File: src/rtl/johnson_counter_gen.sv
// Parametrised Johnson (twisted-ring) counter with up/down, enable,
// checked parallel load, registered binary phase and wrap pulse.
module johnson_counter_gen #(
   parameter int WIDTH = 4,
   parameter int PW    = $clog2(2*WIDTH)
) (
   input  logic             clk,
   input  logic             rst,
   input  logic             en,
   input  logic             dir,
   input  logic             load,
   input  logic [WIDTH-1:0] load_val,
   output logic [WIDTH-1:0] out,
   output logic [PW-1:0]    phase,
   output logic             wrap,
   output logic             load_err
);

   localparam logic [PW-1:0]    LAST = PW'(2*WIDTH-1);
   localparam logic [WIDTH-1:0] ONES = '1;

   logic [WIDTH-1:0] out_q, out_d;
   logic [PW-1:0]    phase_q, phase_d;
   logic             wrap_q, wrap_d;
   logic             err_q, err_d;

   logic             ld_ok;
   logic [PW-1:0]    ld_ph;
   logic [WIDTH-1:0] up_out, dn_out;
   logic [PW-1:0]    up_ph, dn_ph;

   // classify the load value and find its phase index
   always_comb begin
      ld_ok = 1'b0;
      ld_ph = '0;
      for (int k = 0; k <= WIDTH; k++) begin
         if (load_val == (ONES >> (WIDTH - k))) begin
            ld_ok = 1'b1;
            ld_ph = PW'(k);
         end
      end
      for (int j = 1; j < WIDTH; j++) begin
         if (load_val == (ONES << (WIDTH - j))) begin
            ld_ok = 1'b1;
            ld_ph = PW'(2*WIDTH - j);
         end
      end
   end

   // one step in each direction, phase tracked alongside the ring
   always_comb begin
      up_out = {out_q[WIDTH-2:0], ~out_q[WIDTH-1]};
      dn_out = {~out_q[0], out_q[WIDTH-1:1]};
      up_ph  = (phase_q == LAST) ? '0 : phase_q + PW'(1);
      dn_ph  = (phase_q == '0) ? LAST : phase_q - PW'(1);
   end

   // next state: load beats enable, enable beats hold
   always_comb begin
      out_d   = out_q;
      phase_d = phase_q;
      wrap_d  = 1'b0;
      err_d   = 1'b0;
      if (load) begin
         out_d   = ld_ok ? load_val : '0;
         phase_d = ld_ok ? ld_ph : '0;
         err_d   = ~ld_ok;
      end else if (en) begin
         out_d   = dir ? dn_out : up_out;
         phase_d = dir ? dn_ph : up_ph;
         wrap_d  = dir ? (dn_out == '0) : (up_out == '0);
      end
   end

   // state registers with synchronous reset
   always_ff @(posedge clk) begin
      if (rst) begin
         out_q   <= '0;
         phase_q <= '0;
         wrap_q  <= 1'b0;
         err_q   <= 1'b0;
      end else begin
         out_q   <= out_d;
         phase_q <= phase_d;
         wrap_q  <= wrap_d;
         err_q   <= err_d;
      end
   end

   assign out      = out_q;
   assign phase    = phase_q;
   assign wrap     = wrap_q;
   assign load_err = err_q;

endmodule

File: config.mk
export PLATFORM = asap7
export DESIGN_NAME = johnson_counter_gen
export DESIGN_NICKNAME = d
export VERILOG_FILES = /design/src/rtl/johnson_counter_gen.sv
export SDC_FILE = /design/constraint.sdc
export NUM_CORES = 1
export LEC_CHECK = 0
export BUFFER_PORTS_ARGS = -buffer_cell BUFx4_ASAP7_75t_R
export CORE_UTILIZATION = 45
export CORNER = WC
export DETAILED_ROUTE_END_ITERATION = 10
export PLACE_DENSITY = 0.71
export REMOVE_ABC_BUFFERS = 1
export SYNTH_ARGS = -nofsm -noshare
export SYNTH_HDL_FRONTEND = slang
export SYNTH_SLANG_ARGS = --single-unit
File: constraint.sdc
# times in ps, capacitances in fF
create_clock -name clk -period 280 [get_ports clk]
set_clock_uncertainty 5 [all_clocks]
set_input_delay 56 -clock clk [delete_from_list [all_inputs] [get_ports clk]]
set_output_delay 56 -clock clk [all_outputs]
set_load 1 [all_outputs]
==> run_summary.xml, run 1 <==
<?xml version="1.0" encoding="UTF-8"?>
<metrics>
  <group name="status">
    <metric name="outcome" unit="">finished, violations left</metric>
    <metric name="failed_checks" unit="">setup timing</metric>
  </group>
  <group name="worst_hold_path">
    <metric name="holdCritStartpoint" unit="">load</metric>
    <metric name="min_delay_worst_endpoint" unit="">out[2]$_SDFFE_PP0P_</metric>
    <metric name="holdCritPathClass" unit="">input port to register</metric>
    <metric name="number_of_cells_traversed_by_the_worst_hold_path" unit="">2</metric>
  </group>
  <group name="placed_design">
    <metric name="worst_setup_slack_post_dpl" unit="ps">-1.01</metric>
    <metric name="dp_cells" unit="">151</metric>
    <metric name="postPlaceCellArea" unit="sq um">13.5</metric>
    <metric name="port_buffers" unit="">17</metric>
    <metric name="gp_routability_congestion" unit="">0.490</metric>
    <metric name="hpwlAfterDp" unit="um">162</metric>
  </group>
  <group name="yosys">
    <metric name="synth-compound-area-share" unit="">0.293</metric>
    <metric name="ys_types" unit="">28</metric>
    <metric name="leading_cell_type_by_number_of_instances_after_synthesis" unit="">INVx1_ASAP7_75t_R</metric>
    <metric name="synth_top_area_share" unit="">0.236</metric>
    <metric name="synth_area_leaders" unit="">DFFHQNx1_ASAP7_75t_R 24%, AO21x1_ASAP7_75t_R 10%, BUFx6f_ASAP7_75t_R 7.9%, AND2x2_ASAP7_75t_R 6.3%, INVx1_ASAP7_75t_R 6.3%</metric>
    <metric name="synth-simple-area-share" unit="">0.228</metric>
    <metric name="yosys_register_bits" unit="">9</metric>
    <metric name="synthCells" unit="">96</metric>
    <metric name="syn_area_per_cell" unit="sq um">0.116</metric>
    <metric name="synth_top_area_cell" unit="">DFFHQNx1_ASAP7_75t_R</metric>
    <metric name="yosys_warnings" unit="">1</metric>
    <metric name="synth_adder_area_share" unit="">0</metric>
    <metric name="combinational_family_with_the_most_area_after_synthesis" unit="">compound AO/OA/AOI/OAI gates</metric>
    <metric name="async_reset_ff_frac" unit="">0</metric>
    <metric name="share_of_the_synthesized_netlist_area_taken_by_xor_and_xnor_gates" unit="">0.0602</metric>
    <metric name="syn-cell-area" unit="sq um">11.1</metric>
    <metric name="synth_top_flop_cell" unit="">DFFHQNx1_ASAP7_75t_R</metric>
    <metric name="netlist_top_cells_count" unit="">16 x INVx1_ASAP7_75t_R, 13 x AO21x1_ASAP7_75t_R, 9 x DFFHQNx1_ASAP7_75t_R, 8 x AND2x2_ASAP7_75t_R, 6 x BUFx6f_ASAP7_75t_R</metric>
    <metric name="synth-seq-area-share" unit="">0.236</metric>
  </group>
  <group name="pwr">
    <metric name="p_seq_frac" unit="">0.379</metric>
    <metric name="power.ir.vdd_worst" unit="mV">2.61</metric>
    <metric name="power.density_cell_area" unit="nW/um^2">6220</metric>
    <metric name="combinational_group_share_of_total_power" unit="">0.379</metric>
    <metric name="static-leakage-power" unit="nW">175</metric>
    <metric name="internal_power" unit="mW">0.0636</metric>
    <metric name="net-switching-power" unit="mW">0.0263</metric>
    <metric name="sw_ratio" unit="">0.292</metric>
    <metric name="power_frac_clock" unit="">0.242</metric>
  </group>
  <group name="job">
    <metric name="max_cap_violations" unit="">0</metric>
  </group>
  <group name="layout">
    <metric name="stdcell_count" unit="">162</metric>
    <metric name="fillers" unit="">144</metric>
    <metric name="syn2layout_area_growth" unit="%">30.0</metric>
    <metric name="num_antenna_cells" unit="">0</metric>
    <metric name="final_design_area_no_fill" unit="sq um">14.5</metric>
    <metric name="num-nets-final" unit="">136</metric>
    <metric name="drive_above_1_share" unit="">0.500</metric>
  </group>
  <group name="timing">
    <metric name="hold_violations_final" unit="">0</metric>
    <metric name="worst_margin_slew" unit="ps">70.9</metric>
    <metric name="maxSlewHeadroom" unit="">0.778</metric>
    <metric name="timing.fmax" unit="MHz">3550</metric>
    <metric name="unrepaired_setup_endpoints_after_global_routing" unit="">yes</metric>
    <metric name="setup_tns" unit="ps">-2.11</metric>
    <metric name="setup_viol" unit="">2</metric>
    <metric name="worst_hold_slack" unit="ps">36.1</metric>
    <metric name="setup_slack" unit="ps">-1.32</metric>
    <metric name="drv_slew" unit="">0</metric>
    <metric name="final.period_utilization" unit="">1.00</metric>
    <metric name="period_needed" unit="ps">281</metric>
  </group>
  <group name="drt">
    <metric name="post-route-drc-count" unit="">0</metric>
    <metric name="detail_route.wirelength" unit="um">202</metric>
    <metric name="m3_length" unit="um">98</metric>
    <metric name="dr.first_iter.drc_count" unit="">45</metric>
    <metric name="dr.pass1.iters" unit="">2</metric>
    <metric name="route.top_layer_used" unit="">M5</metric>
    <metric name="ant_nets" unit="">0</metric>
    <metric name="wirelength_m2" unit="um">80</metric>
    <metric name="route.vias.total" unit="">895</metric>
    <metric name="routed_wire_length_per_instance" unit="um">1.25</metric>
    <metric name="avgViaCountPerCell" unit="">5.52</metric>
    <metric name="wl_m4" unit="um">14</metric>
  </group>
  <group name="global_routing">
    <metric name="gr-usage-all-layers" unit="">0.0553</metric>
    <metric name="grt_first_pass_wirelength" unit="um">356</metric>
    <metric name="global_route.overflow_total" unit="">0</metric>
    <metric name="number_of_global_route_vias_before_repair" unit="">873</metric>
    <metric name="grt_start_max_net_pins" unit="">10</metric>
  </group>
  <group name="clocking">
    <metric name="cts_tree" unit="">done</metric>
    <metric name="clock_root_buffer_master" unit="">BUFx2_ASAP7_75t_R</metric>
    <metric name="clk_pin_slew_worst_paths" unit="ps">27</metric>
    <metric name="number_of_buffers_created_by_cts" unit="">3</metric>
    <metric name="worst_skew_pair.late_latency" unit="ps">57</metric>
    <metric name="clock_path_buffers" unit="">2</metric>
    <metric name="cts_max_level" unit="">1</metric>
    <metric name="cts_num_sinks" unit="">9</metric>
  </group>
  <group name="worst_setup_path">
    <metric name="reg2reg_to" unit="">phase[1]$_SDFFE_PP0P_</metric>
    <metric name="timing.critical_path.required" unit="ps">315</metric>
    <metric name="worst_path_largest_cell_delay" unit="ps">88</metric>
    <metric name="worst_ep_arrival_time" unit="ps">317</metric>
    <metric name="setup.reg_to_reg.worst_slack" unit="ps">-1</metric>
    <metric name="worstRegToRegCells" unit="">5</metric>
    <metric name="crit_slowest_cell" unit="">DFFHQNx1_ASAP7_75t_R</metric>
    <metric name="worstSetupEndpointType" unit="">register</metric>
    <metric name="worstSetupPathType" unit="">register to register</metric>
    <metric name="path_max_fanout" unit="">3</metric>
    <metric name="cell_depth_of_the_worst_setup_path" unit="">5</metric>
    <metric name="buffering_stage_count_on_the_worst_path_with_inverters_included" unit="">1</metric>
    <metric name="cp_top_family" unit="">flip-flops</metric>
    <metric name="r2r-start" unit="">phase[0]$_SDFFE_PP0P_</metric>
    <metric name="start_kind" unit="">register</metric>
    <metric name="crit_path_frequent_cell" unit="">XNOR2x1_ASAP7_75t_R</metric>
    <metric name="path_cells" unit="">BUFx3 -&gt; XNOR2x1 -&gt; AND2x4 -&gt; XNOR2x1 -&gt; OA211x2</metric>
  </group>
  <group name="die">
    <metric name="die_area" unit="sq um">48.7</metric>
    <metric name="ios" unit="">18</metric>
    <metric name="design.core.area" unit="sq um">23.9</metric>
    <metric name="initial_core_util" unit="">0.466</metric>
    <metric name="placementRows" unit="">18</metric>
    <metric name="die_x" unit="um">6.98</metric>
    <metric name="floorplan.die.height" unit="um">6.98</metric>
  </group>
</metrics>
## layer usage
| layer | up-vias | track usage |
|---|---|---|
| M2 | 478 | 0.124 |
| M1 | 370 | - |
| M5 | 0 | 0.0270 |
| M3 | 36 | 0.107 |
| M6 | 0 | 0 |
| M4 | 11 | 0.0128 |
| M7 | - | 0 |
## through the flow
stage / util / power [mW]
after floorplan: - / 0.0533
after global placement: 0.566 / 0.0662
after global routing: 0.606 / 0.0930
after CTS: 0.606 / 0.0901
after detailed placement: 0.566 / 0.0664
final: 0.606 / 0.0901
## sequential cells by signal, summed over array words and instances (netlist names)
| signal | count |
|---|---|
| out | 4 |
| phase | 3 |
| wrap | 1 |
| load_err | 1 |
## cell families after synthesis
group           after synthesis
compound gates               29
xor+xnor                      4
buf+inv                      27
flops                         9
simple gates                 27
## repair_timing
item / CTS / global route
endpoints found under the setup margin: 6 / 8
hold buffers: 0 / 0
pin swaps: 0 / 4
resized for setup: 5 / 6
setup buffers: 7 / 1
## layout make-up
class	instances	area [sq um]	area share
Multi-Input combinational cell	60	6.47	0.447
Sequential cell	9	2.62	0.181
Inverter	18	0.860	0.0594
Clock buffer	4	0.292	0.0201
Tap cell	36	1.05	0.0725
Timing Repair Buffer	35	3.18	0.220
## how the worst max path moves through the flow
stage | start | to | slack, ps
after global routing | phase[0]$_SDFFE_PP0P_ | phase[2]$_SDFFE_PP0P_ | -10
after floorplan | phase[0]$_SDFFE_PP0P_ | phase[1]$_SDFFE_PP0P_ | 11
after global placement | load_val[3] | phase[0]$_SDFFE_PP0P_ | 4
after detailed placement | dir | wrap$_SDFF_PP0_ | -1
final | phase[0]$_SDFFE_PP0P_ | phase[1]$_SDFFE_PP0P_ | -1
after CTS | out[3]$_SDFFE_PP0P_ | out[3] | 0.3
## cells in the final DEF (no fill, tap or decap), drive strengths merged, types with 2 or more instances in the layout
cell / Yosys / layout
NOR2: 3 / 3
OA21: 2 / 2
OAI21: 2 / 2
OR3: 3 / 3
AND2: 10 / 10
AO221: 2 / 2
BUF: 9 / 39
AOI21: 3 / 3
AOI211: 2 / 2
OA211: 4 / 4
XNOR2: 3 / 3
AO21: 13 / 13
INV: 18 / 18
AND3: 4 / 4
AND4: 2 / 2
DFFHQN: 9 / 9
NAND2: 3 / 3
## power groups by stage
stage               Clock [mW]  Combinational, mW  Sequential, mW
CTS                     0.0218             0.0342          0.0341
global placement             0             0.0304          0.0358
finish                  0.0218             0.0342          0.0341
detailed placement           0             0.0306          0.0358
global route            0.0230             0.0358          0.0342
floorplan                    0             0.0176          0.0357
Power figures use the tool's default switching activity.
==> run 2: changes to the inputs <==
- clock period: 280 -> 240 ps (I/O delays scaled with it)
==> run 2 against run 1 <==
Net effect: the run still ends with setup timing unresolved; largest power group unchanged; final area rose by 17%; hold slack improved by 1.6 ps; register-to-register slack got worse by 45 ps; first-iteration DRC count fell by 71%; global-route usage rose by 1.1 points; setup slack got worse by 45 ps; largest cell class unchanged; wire length rose by 20%; combinational power rose by 51%; sequential power rose by 16%.
==> run_summary.xml, run 2 (same netlist as run 1, synthesis figures left out) <==
<?xml version="1.0" encoding="UTF-8"?>
<metrics>
  <group name="timing">
    <metric name="final.period_utilization" unit="">1.19</metric>
    <metric name="setup_tns" unit="ps">-356</metric>
    <metric name="unrepaired_setup_endpoints_after_global_routing" unit="">yes</metric>
    <metric name="period_needed" unit="ps">286</metric>
    <metric name="hold_violations_final" unit="">0</metric>
    <metric name="drv_slew" unit="">0</metric>
    <metric name="worst_margin_slew" unit="ps">78.2</metric>
    <metric name="setup_viol" unit="">14</metric>
    <metric name="maxSlewHeadroom" unit="">0.756</metric>
    <metric name="timing.fmax" unit="MHz">3500</metric>
    <metric name="worst_hold_slack" unit="ps">37.7</metric>
    <metric name="setup_slack" unit="ps">-45.9</metric>
  </group>
  <group name="layout">
    <metric name="num_antenna_cells" unit="">0</metric>
    <metric name="flip_flop_count_of_the_largest_register_all_copies_and_words_added" unit="">4</metric>
    <metric name="syn2layout_area_growth" unit="%">51.7</metric>
    <metric name="final_common_cell" unit="">BUFx2_ASAP7_75t_R</metric>
    <metric name="drive_above_1_share" unit="">0.586</metric>
    <metric name="seq_area" unit="sq um">2.62</metric>
    <metric name="fillers" unit="">125</metric>
    <metric name="layout_common_cells" unit="">23 x BUFx2_ASAP7_75t_R, 13 x INVx1_ASAP7_75t_R, 13 x AO21x1_ASAP7_75t_R</metric>
    <metric name="multiInputGateArea" unit="sq um">6.71</metric>
    <metric name="num-nets-final" unit="">155</metric>
  </group>
  <group name="status">
    <metric name="failed_checks" unit="">setup timing</metric>
    <metric name="outcome" unit="">finished, violations left</metric>
  </group>
  <group name="die">
    <metric name="placementRows" unit="">18</metric>
    <metric name="floorplan.die.height" unit="um">6.98</metric>
    <metric name="die_x" unit="um">6.98</metric>
    <metric name="die_area" unit="sq um">48.7</metric>
    <metric name="design.core.area" unit="sq um">23.9</metric>
    <metric name="ios" unit="">18</metric>
    <metric name="initial_core_util" unit="">0.466</metric>
  </group>
  <group name="pwr">
    <metric name="report.power.total" unit="mW">0.117</metric>
    <metric name="power.ir.vdd_worst" unit="mV">4.33</metric>
    <metric name="power.density_cell_area" unit="nW/um^2">6930</metric>
    <metric name="static-leakage-power" unit="nW">228</metric>
  </group>
  <group name="drt">
    <metric name="avgViaCountPerCell" unit="">5.28</metric>
    <metric name="ant_nets" unit="">0</metric>
    <metric name="post-route-drc-count" unit="">0</metric>
    <metric name="routed_wire_length_per_instance" unit="um">1.34</metric>
    <metric name="route.vias.total" unit="">955</metric>
    <metric name="detail_route.wirelength" unit="um">242</metric>
    <metric name="dr.pass1.iters" unit="">3</metric>
    <metric name="dr.first_iter.drc_count" unit="">13</metric>
  </group>
  <group name="clocking">
    <metric name="cts_max_level" unit="">1</metric>
    <metric name="number_of_buffers_created_by_cts" unit="">3</metric>
    <metric name="clock_root_buffer_master" unit="">BUFx2_ASAP7_75t_R</metric>
    <metric name="clk_pin_slew_worst_paths" unit="ps">29</metric>
    <metric name="clock_path_buffers" unit="">2</metric>
    <metric name="postCtsHoldBufs" unit="">0</metric>
    <metric name="cts_num_sinks" unit="">9</metric>
    <metric name="cts_tree" unit="">done</metric>
    <metric name="worst_skew_pair.late_latency" unit="ps">57</metric>
  </group>
  <group name="placed_design">
    <metric name="gp_routability_congestion" unit="">0.498</metric>
    <metric name="hpwlAfterDp" unit="um">178</metric>
    <metric name="port_buffers" unit="">17</metric>
  </group>
  <group name="worst_hold_path">
    <metric name="holdCritPathClass" unit="">input port to register</metric>
  </group>
  <group name="global_routing">
    <metric name="number_of_global_route_vias_before_repair" unit="">993</metric>
    <metric name="grt_first_pass_wirelength" unit="um">414</metric>
    <metric name="gr-usage-all-layers" unit="">0.0662</metric>
    <metric name="grt_start_max_net_pins" unit="">10</metric>
    <metric name="global_route.overflow_total" unit="">0</metric>
  </group>
  <group name="worst_setup_path">
    <metric name="worstSetupPathType" unit="">register to register</metric>
    <metric name="crit_path_frequent_cell" unit="">XNOR2x1_ASAP7_75t_R</metric>
    <metric name="worst_path_largest_cell_delay" unit="ps">90</metric>
    <metric name="timing.critical_path.required" unit="ps">276</metric>
    <metric name="path_max_fanout" unit="">3</metric>
    <metric name="worst_ep_arrival_time" unit="ps">322</metric>
    <metric name="buffering_stage_count_on_the_worst_path_with_inverters_included" unit="">1</metric>
    <metric name="start_kind" unit="">register</metric>
    <metric name="crit_slowest_cell" unit="">DFFHQNx1_ASAP7_75t_R</metric>
    <metric name="worstSetupEndpointType" unit="">register</metric>
    <metric name="path_cells" unit="">BUFx3 -&gt; XNOR2x1 -&gt; AND2x4 -&gt; XNOR2x1 -&gt; OA211x2</metric>
    <metric name="cp_top_family" unit="">flip-flops</metric>
  </group>
  <group name="job">
    <metric name="max_cap_violations" unit="">0</metric>
  </group>
</metrics>
==> run 2: cell type report <==
class	count	area share
Multi-Input combinational cell	60	0.397
Timing Repair Buffer	54	0.317
Sequential cell	9	0.155
Tap cell	36	0.0621
Inverter	18	0.0518
Clock buffer	4	0.0173
==> run 2: metrics by stage <==
step	utilization	instance area (sq um)	setup slack (ps)	std cells
after floorplan	-	9.93	-29.3	87
after global placement	0.617	14.7	-30.7	165
after detailed placement	0.617	14.7	-34.6	165
after CTS	0.692	16.5	-41.0	181
after global routing	0.708	16.9	-50.3	181
final	0.708	16.9	-45.9	181
==> run 2: path summary, 6_finish.rpt <==
kind	cells past startpoint	from	to	slack, ps
worst max-delay path	5	phase[0]$_SDFFE_PP0P_	phase[1]$_SDFFE_PP0P_	-46
worst min-delay path	3	rst	out[2]$_SDFFE_PP0P_	38
worst max register to register	5	phase[0]$_SDFFE_PP0P_	phase[1]$_SDFFE_PP0P_	-46
worst min register to register	2	out[2]$_SDFFE_PP0P_	wrap$_SDFF_PP0_	119
==> run 2: worst reg2reg max path, delay by kind of cell (launching register included) <==
| family | cells | stage delay (ps) |
|---|---|---|
| AO/OA/AOI/OAI | 1 | 39 |
| buffers and inverters | 1 | 40 |
| XOR/XNOR | 2 | 64 |
| AND/OR/NAND/NOR | 1 | 32 |
| flip-flops | 1 | 90 |
==> run 2: power by group <==
group	total (mW)	switching (mW)	internal (mW)
clock	0.0256	0.0125	0.0131
sequential	0.0396	0.00156	0.0380
combinational	0.0518	0.0199	0.0317
total	0.117	0.0340	0.0828
==> run 2: routing by layer <==
metal | vias to the layer above | global-route usage | wire [um]
M2 | 504 | 0.122 | 85
M7 | - | 0 | 0
M5 | 0 | 0.0409 | 11
M3 | 32 | 0.141 | 131
M1 | 408 | - | -
M4 | 11 | 0.0187 | 13
M6 | 0 | 0 | 0
==> run 2: repair_timing <==
item	CTS	global route
pin swaps	11	4
resized for setup	29	6
setup endpoints to repair	15	17
setup buffers	12	0
==> run 3: changes to the inputs <==
- ABC_AREA: not set -> 1
- PLACE_DENSITY: 0.71 -> 0.72
==> run 3 against run 2 <==
Net effect: the run still ends with setup timing unresolved; synthesized area down 2.9%; clock power about the same; cell count down 2.8%; highest routed layer unchanged; first-iteration DRC count unchanged; die area down 2.1%.
==> run_summary.xml, run 3 <==
<?xml version="1.0" encoding="UTF-8"?>
<metrics>
  <group name="pwr">
    <metric name="static-leakage-power" unit="nW">211</metric>
    <metric name="power.ir.vdd_worst" unit="mV">2.84</metric>
    <metric name="report.power.total" unit="mW">0.114</metric>
    <metric name="power.density_cell_area" unit="nW/um^2">7010</metric>
  </group>
  <group name="drt">
    <metric name="detail_route.wirelength" unit="um">231</metric>
    <metric name="dr.first_iter.drc_count" unit="">13</metric>
    <metric name="ant_nets" unit="">0</metric>
    <metric name="route.vias.total" unit="">955</metric>
    <metric name="dr.pass1.iters" unit="">2</metric>
    <metric name="post-route-drc-count" unit="">0</metric>
    <metric name="routed_wire_length_per_instance" unit="um">1.31</metric>
    <metric name="avgViaCountPerCell" unit="">5.43</metric>
  </group>
  <group name="placed_design">
    <metric name="dp_cells" unit="">159</metric>
    <metric name="gp_routability_congestion" unit="">0.479</metric>
    <metric name="postPlaceCellArea" unit="sq um">14.6</metric>
    <metric name="hpwlAfterDp" unit="um">182</metric>
    <metric name="port_buffers" unit="">17</metric>
  </group>
  <group name="timing">
    <metric name="timing.fmax" unit="MHz">3900</metric>
    <metric name="drv_slew" unit="">0</metric>
    <metric name="worst_margin_slew" unit="ps">85.8</metric>
    <metric name="setup_viol" unit="">10</metric>
    <metric name="period_needed" unit="ps">257</metric>
    <metric name="hold_violations_final" unit="">0</metric>
    <metric name="maxSlewHeadroom" unit="">0.732</metric>
    <metric name="final.period_utilization" unit="">1.07</metric>
    <metric name="setup_tns" unit="ps">-121</metric>
    <metric name="unrepaired_setup_endpoints_after_global_routing" unit="">yes</metric>
    <metric name="setup_slack" unit="ps">-16.6</metric>
  </group>
  <group name="status">
    <metric name="failed_checks" unit="">setup timing</metric>
    <metric name="outcome" unit="">finished, violations left</metric>
  </group>
  <group name="worst_setup_path">
    <metric name="start_kind" unit="">register</metric>
    <metric name="timing.critical_path.required" unit="ps">274</metric>
    <metric name="path_max_fanout" unit="">4</metric>
    <metric name="worstSetupPathType" unit="">register to register</metric>
    <metric name="worst_ep_arrival_time" unit="ps">291</metric>
    <metric name="worstSetupEndpointType" unit="">register</metric>
  </group>
  <group name="yosys">
    <metric name="netlist_top_cells_count" unit="">11 x AOI21x1_ASAP7_75t_R, 10 x OAI21x1_ASAP7_75t_R, 9 x AO21x1_ASAP7_75t_R, 9 x DFFHQNx1_ASAP7_75t_R, 9 x INVx1_ASAP7_75t_R</metric>
    <metric name="syn-cell-area" unit="sq um">10.8</metric>
    <metric name="leading_cell_type_by_number_of_instances_after_synthesis" unit="">AOI21x1_ASAP7_75t_R</metric>
    <metric name="yosys_warnings" unit="">1</metric>
    <metric name="synth_top_area_cell" unit="">DFFHQNx1_ASAP7_75t_R</metric>
    <metric name="syn_area_per_cell" unit="sq um">0.115</metric>
    <metric name="synth_top_area_share" unit="">0.243</metric>
    <metric name="synth-seq-area-share" unit="">0.243</metric>
    <metric name="yosys_register_bits" unit="">9</metric>
    <metric name="synth_top_flop_cell" unit="">DFFHQNx1_ASAP7_75t_R</metric>
    <metric name="synth_area_leaders" unit="">DFFHQNx1_ASAP7_75t_R 24%, AOI21x1_ASAP7_75t_R 12%, OAI21x1_ASAP7_75t_R 11%, AO21x1_ASAP7_75t_R 7.3%, OA21x2_ASAP7_75t_R 5.7%</metric>
    <metric name="synthCells" unit="">94</metric>
    <metric name="ys_types" unit="">24</metric>
    <metric name="async_reset_ff_frac" unit="">0</metric>
  </group>
  <group name="die">
    <metric name="floorplan.die.height" unit="um">6.90</metric>
    <metric name="initial_core_util" unit="">0.485</metric>
    <metric name="design.core.area" unit="sq um">22.3</metric>
    <metric name="die_x" unit="um">6.90</metric>
    <metric name="placementRows" unit="">17</metric>
    <metric name="ios" unit="">18</metric>
    <metric name="die_area" unit="sq um">47.7</metric>
  </group>
  <group name="layout">
    <metric name="num_antenna_cells" unit="">0</metric>
    <metric name="final_common_cell" unit="">BUFx2_ASAP7_75t_R</metric>
    <metric name="flip_flop_count_of_the_largest_register_all_copies_and_words_added" unit="">4</metric>
    <metric name="layout_common_cells" unit="">23 x BUFx2_ASAP7_75t_R, 11 x AOI21x1_ASAP7_75t_R, 10 x OAI21x1_ASAP7_75t_R</metric>
    <metric name="stdcell_count" unit="">176</metric>
    <metric name="fillers" unit="">136</metric>
    <metric name="drive_above_1_share" unit="">0.549</metric>
    <metric name="final_design_area_no_fill" unit="sq um">16.3</metric>
    <metric name="syn2layout_area_growth" unit="%">50.9</metric>
    <metric name="num-nets-final" unit="">152</metric>
  </group>
  <group name="global_routing">
    <metric name="number_of_global_route_vias_before_repair" unit="">993</metric>
    <metric name="global_route.overflow_total" unit="">0</metric>
    <metric name="gr-usage-all-layers" unit="">0.0644</metric>
    <metric name="grt_start_max_net_pins" unit="">8</metric>
    <metric name="grt_first_pass_wirelength" unit="um">405</metric>
  </group>
  <group name="clocking">
    <metric name="clock_path_buffers" unit="">2</metric>
    <metric name="cts_max_level" unit="">1</metric>
    <metric name="number_of_buffers_created_by_cts" unit="">3</metric>
    <metric name="cts_tree" unit="">done</metric>
    <metric name="clk_pin_slew_worst_paths" unit="ps">28</metric>
    <metric name="clock_root_buffer_master" unit="">BUFx2_ASAP7_75t_R</metric>
    <metric name="worst_skew_pair.late_latency" unit="ps">56</metric>
    <metric name="cts_num_sinks" unit="">9</metric>
  </group>
  <group name="job">
    <metric name="max_cap_violations" unit="">0</metric>
  </group>
  <group name="worst_hold_path">
    <metric name="holdCritPathClass" unit="">input port to register</metric>
  </group>
</metrics>
## run 3: cell types whose count changed after synthesis, moves of 3 or more
cell                 change
AOI21x1_ASAP7_75t_R      +8
INVx1_ASAP7_75t_R        -7
AO21x1_ASAP7_75t_R       -4
NAND2x1_ASAP7_75t_R      +3
BUFx6f_ASAP7_75t_R       -4
OAI21x1_ASAP7_75t_R      +8
AND3x1_ASAP7_75t_R       -3
OR3x1_ASAP7_75t_R        -3
INVx2_ASAP7_75t_R        +3
OA21x2_ASAP7_75t_R       +4
OA211x2_ASAP7_75t_R      -3
AND2x2_ASAP7_75t_R       -3
NOR2x1_ASAP7_75t_R       +3
## run 3: report_power, final
part	switching (mW)	leakage, nW	internal [mW]	total [mW]
registers	0.00167	24.8	0.0381	0.0398
clock network	0.0122	3.77	0.0131	0.0253
logic	0.0220	182	0.0271	0.0493
total	0.0359	211	0.0783	0.114
## run 3: cell type report
class,instances,area (sq um),share of cell area
Sequential cell,9,2.62,0.161
Timing Repair Buffer,50,4.83,0.296
Inverter,15,0.802,0.0491
Multi-Input combinational cell,64,6.79,0.416
Clock buffer,4,0.292,0.0179
Tap cell,34,0.991,0.0607
## run 3: repair_timing
item	in CTS	in global routing
pin swaps	5	2
resized for setup	17	5
setup endpoints to repair	10	16
setup buffers	12	1
hold buffers	0	0
## run 3: cell families after synthesis
family          synth area share
flops                      0.243
xor+xnor                  0.0310
simple gates               0.214
buf+inv                    0.129
compound gates             0.383
## run 3: worst paths after layout
kind	startpoint	end	slack [ps]	cells after the start
setup / recovery	phase[0]$_SDFFE_PP0P_	phase[1]$_SDFFE_PP0P_	-17	5
hold / removal	rst	phase[1]$_SDFFE_PP0P_	12	2
setup reg to reg	phase[0]$_SDFFE_PP0P_	phase[1]$_SDFFE_PP0P_	-17	5
hold reg to reg	out[2]$_SDFFE_PP0P_	out[2]$_SDFFE_PP0P_	125	3
## run 3: per-stage QoR
stage                     setup WS, ps   util  hold slack [ps]
final                            -16.6  0.732             12.3
after global placement           -27.1  0.654             76.4
after detailed placement         -30.4  0.654             77.0
after CTS                        -16.7  0.725             11.5
after floorplan                  -29.4      -             36.8
after global routing             -25.3  0.732             9.71
## run 3: critical path, cell delays in order, from the launching register on
cell                  delay (ps)
DFFHQNx1_ASAP7_75t_R          88
BUFx3_ASAP7_75t_R             43
XNOR2x1_ASAP7_75t_R           38
AND2x2_ASAP7_75t_R            34
OAI21x1_ASAP7_75t_R           17
OAI21x1_ASAP7_75t_R           14
## run 3: layer usage
layer  GRT usage  routed length, um  vias up
M5        0.0333                 10        0
M4       0.00772                 19       13
M1             -                  -      398
M7             0                  0        -
M6             0                  0        0
M3         0.146                124       58
M2         0.123                 77      486
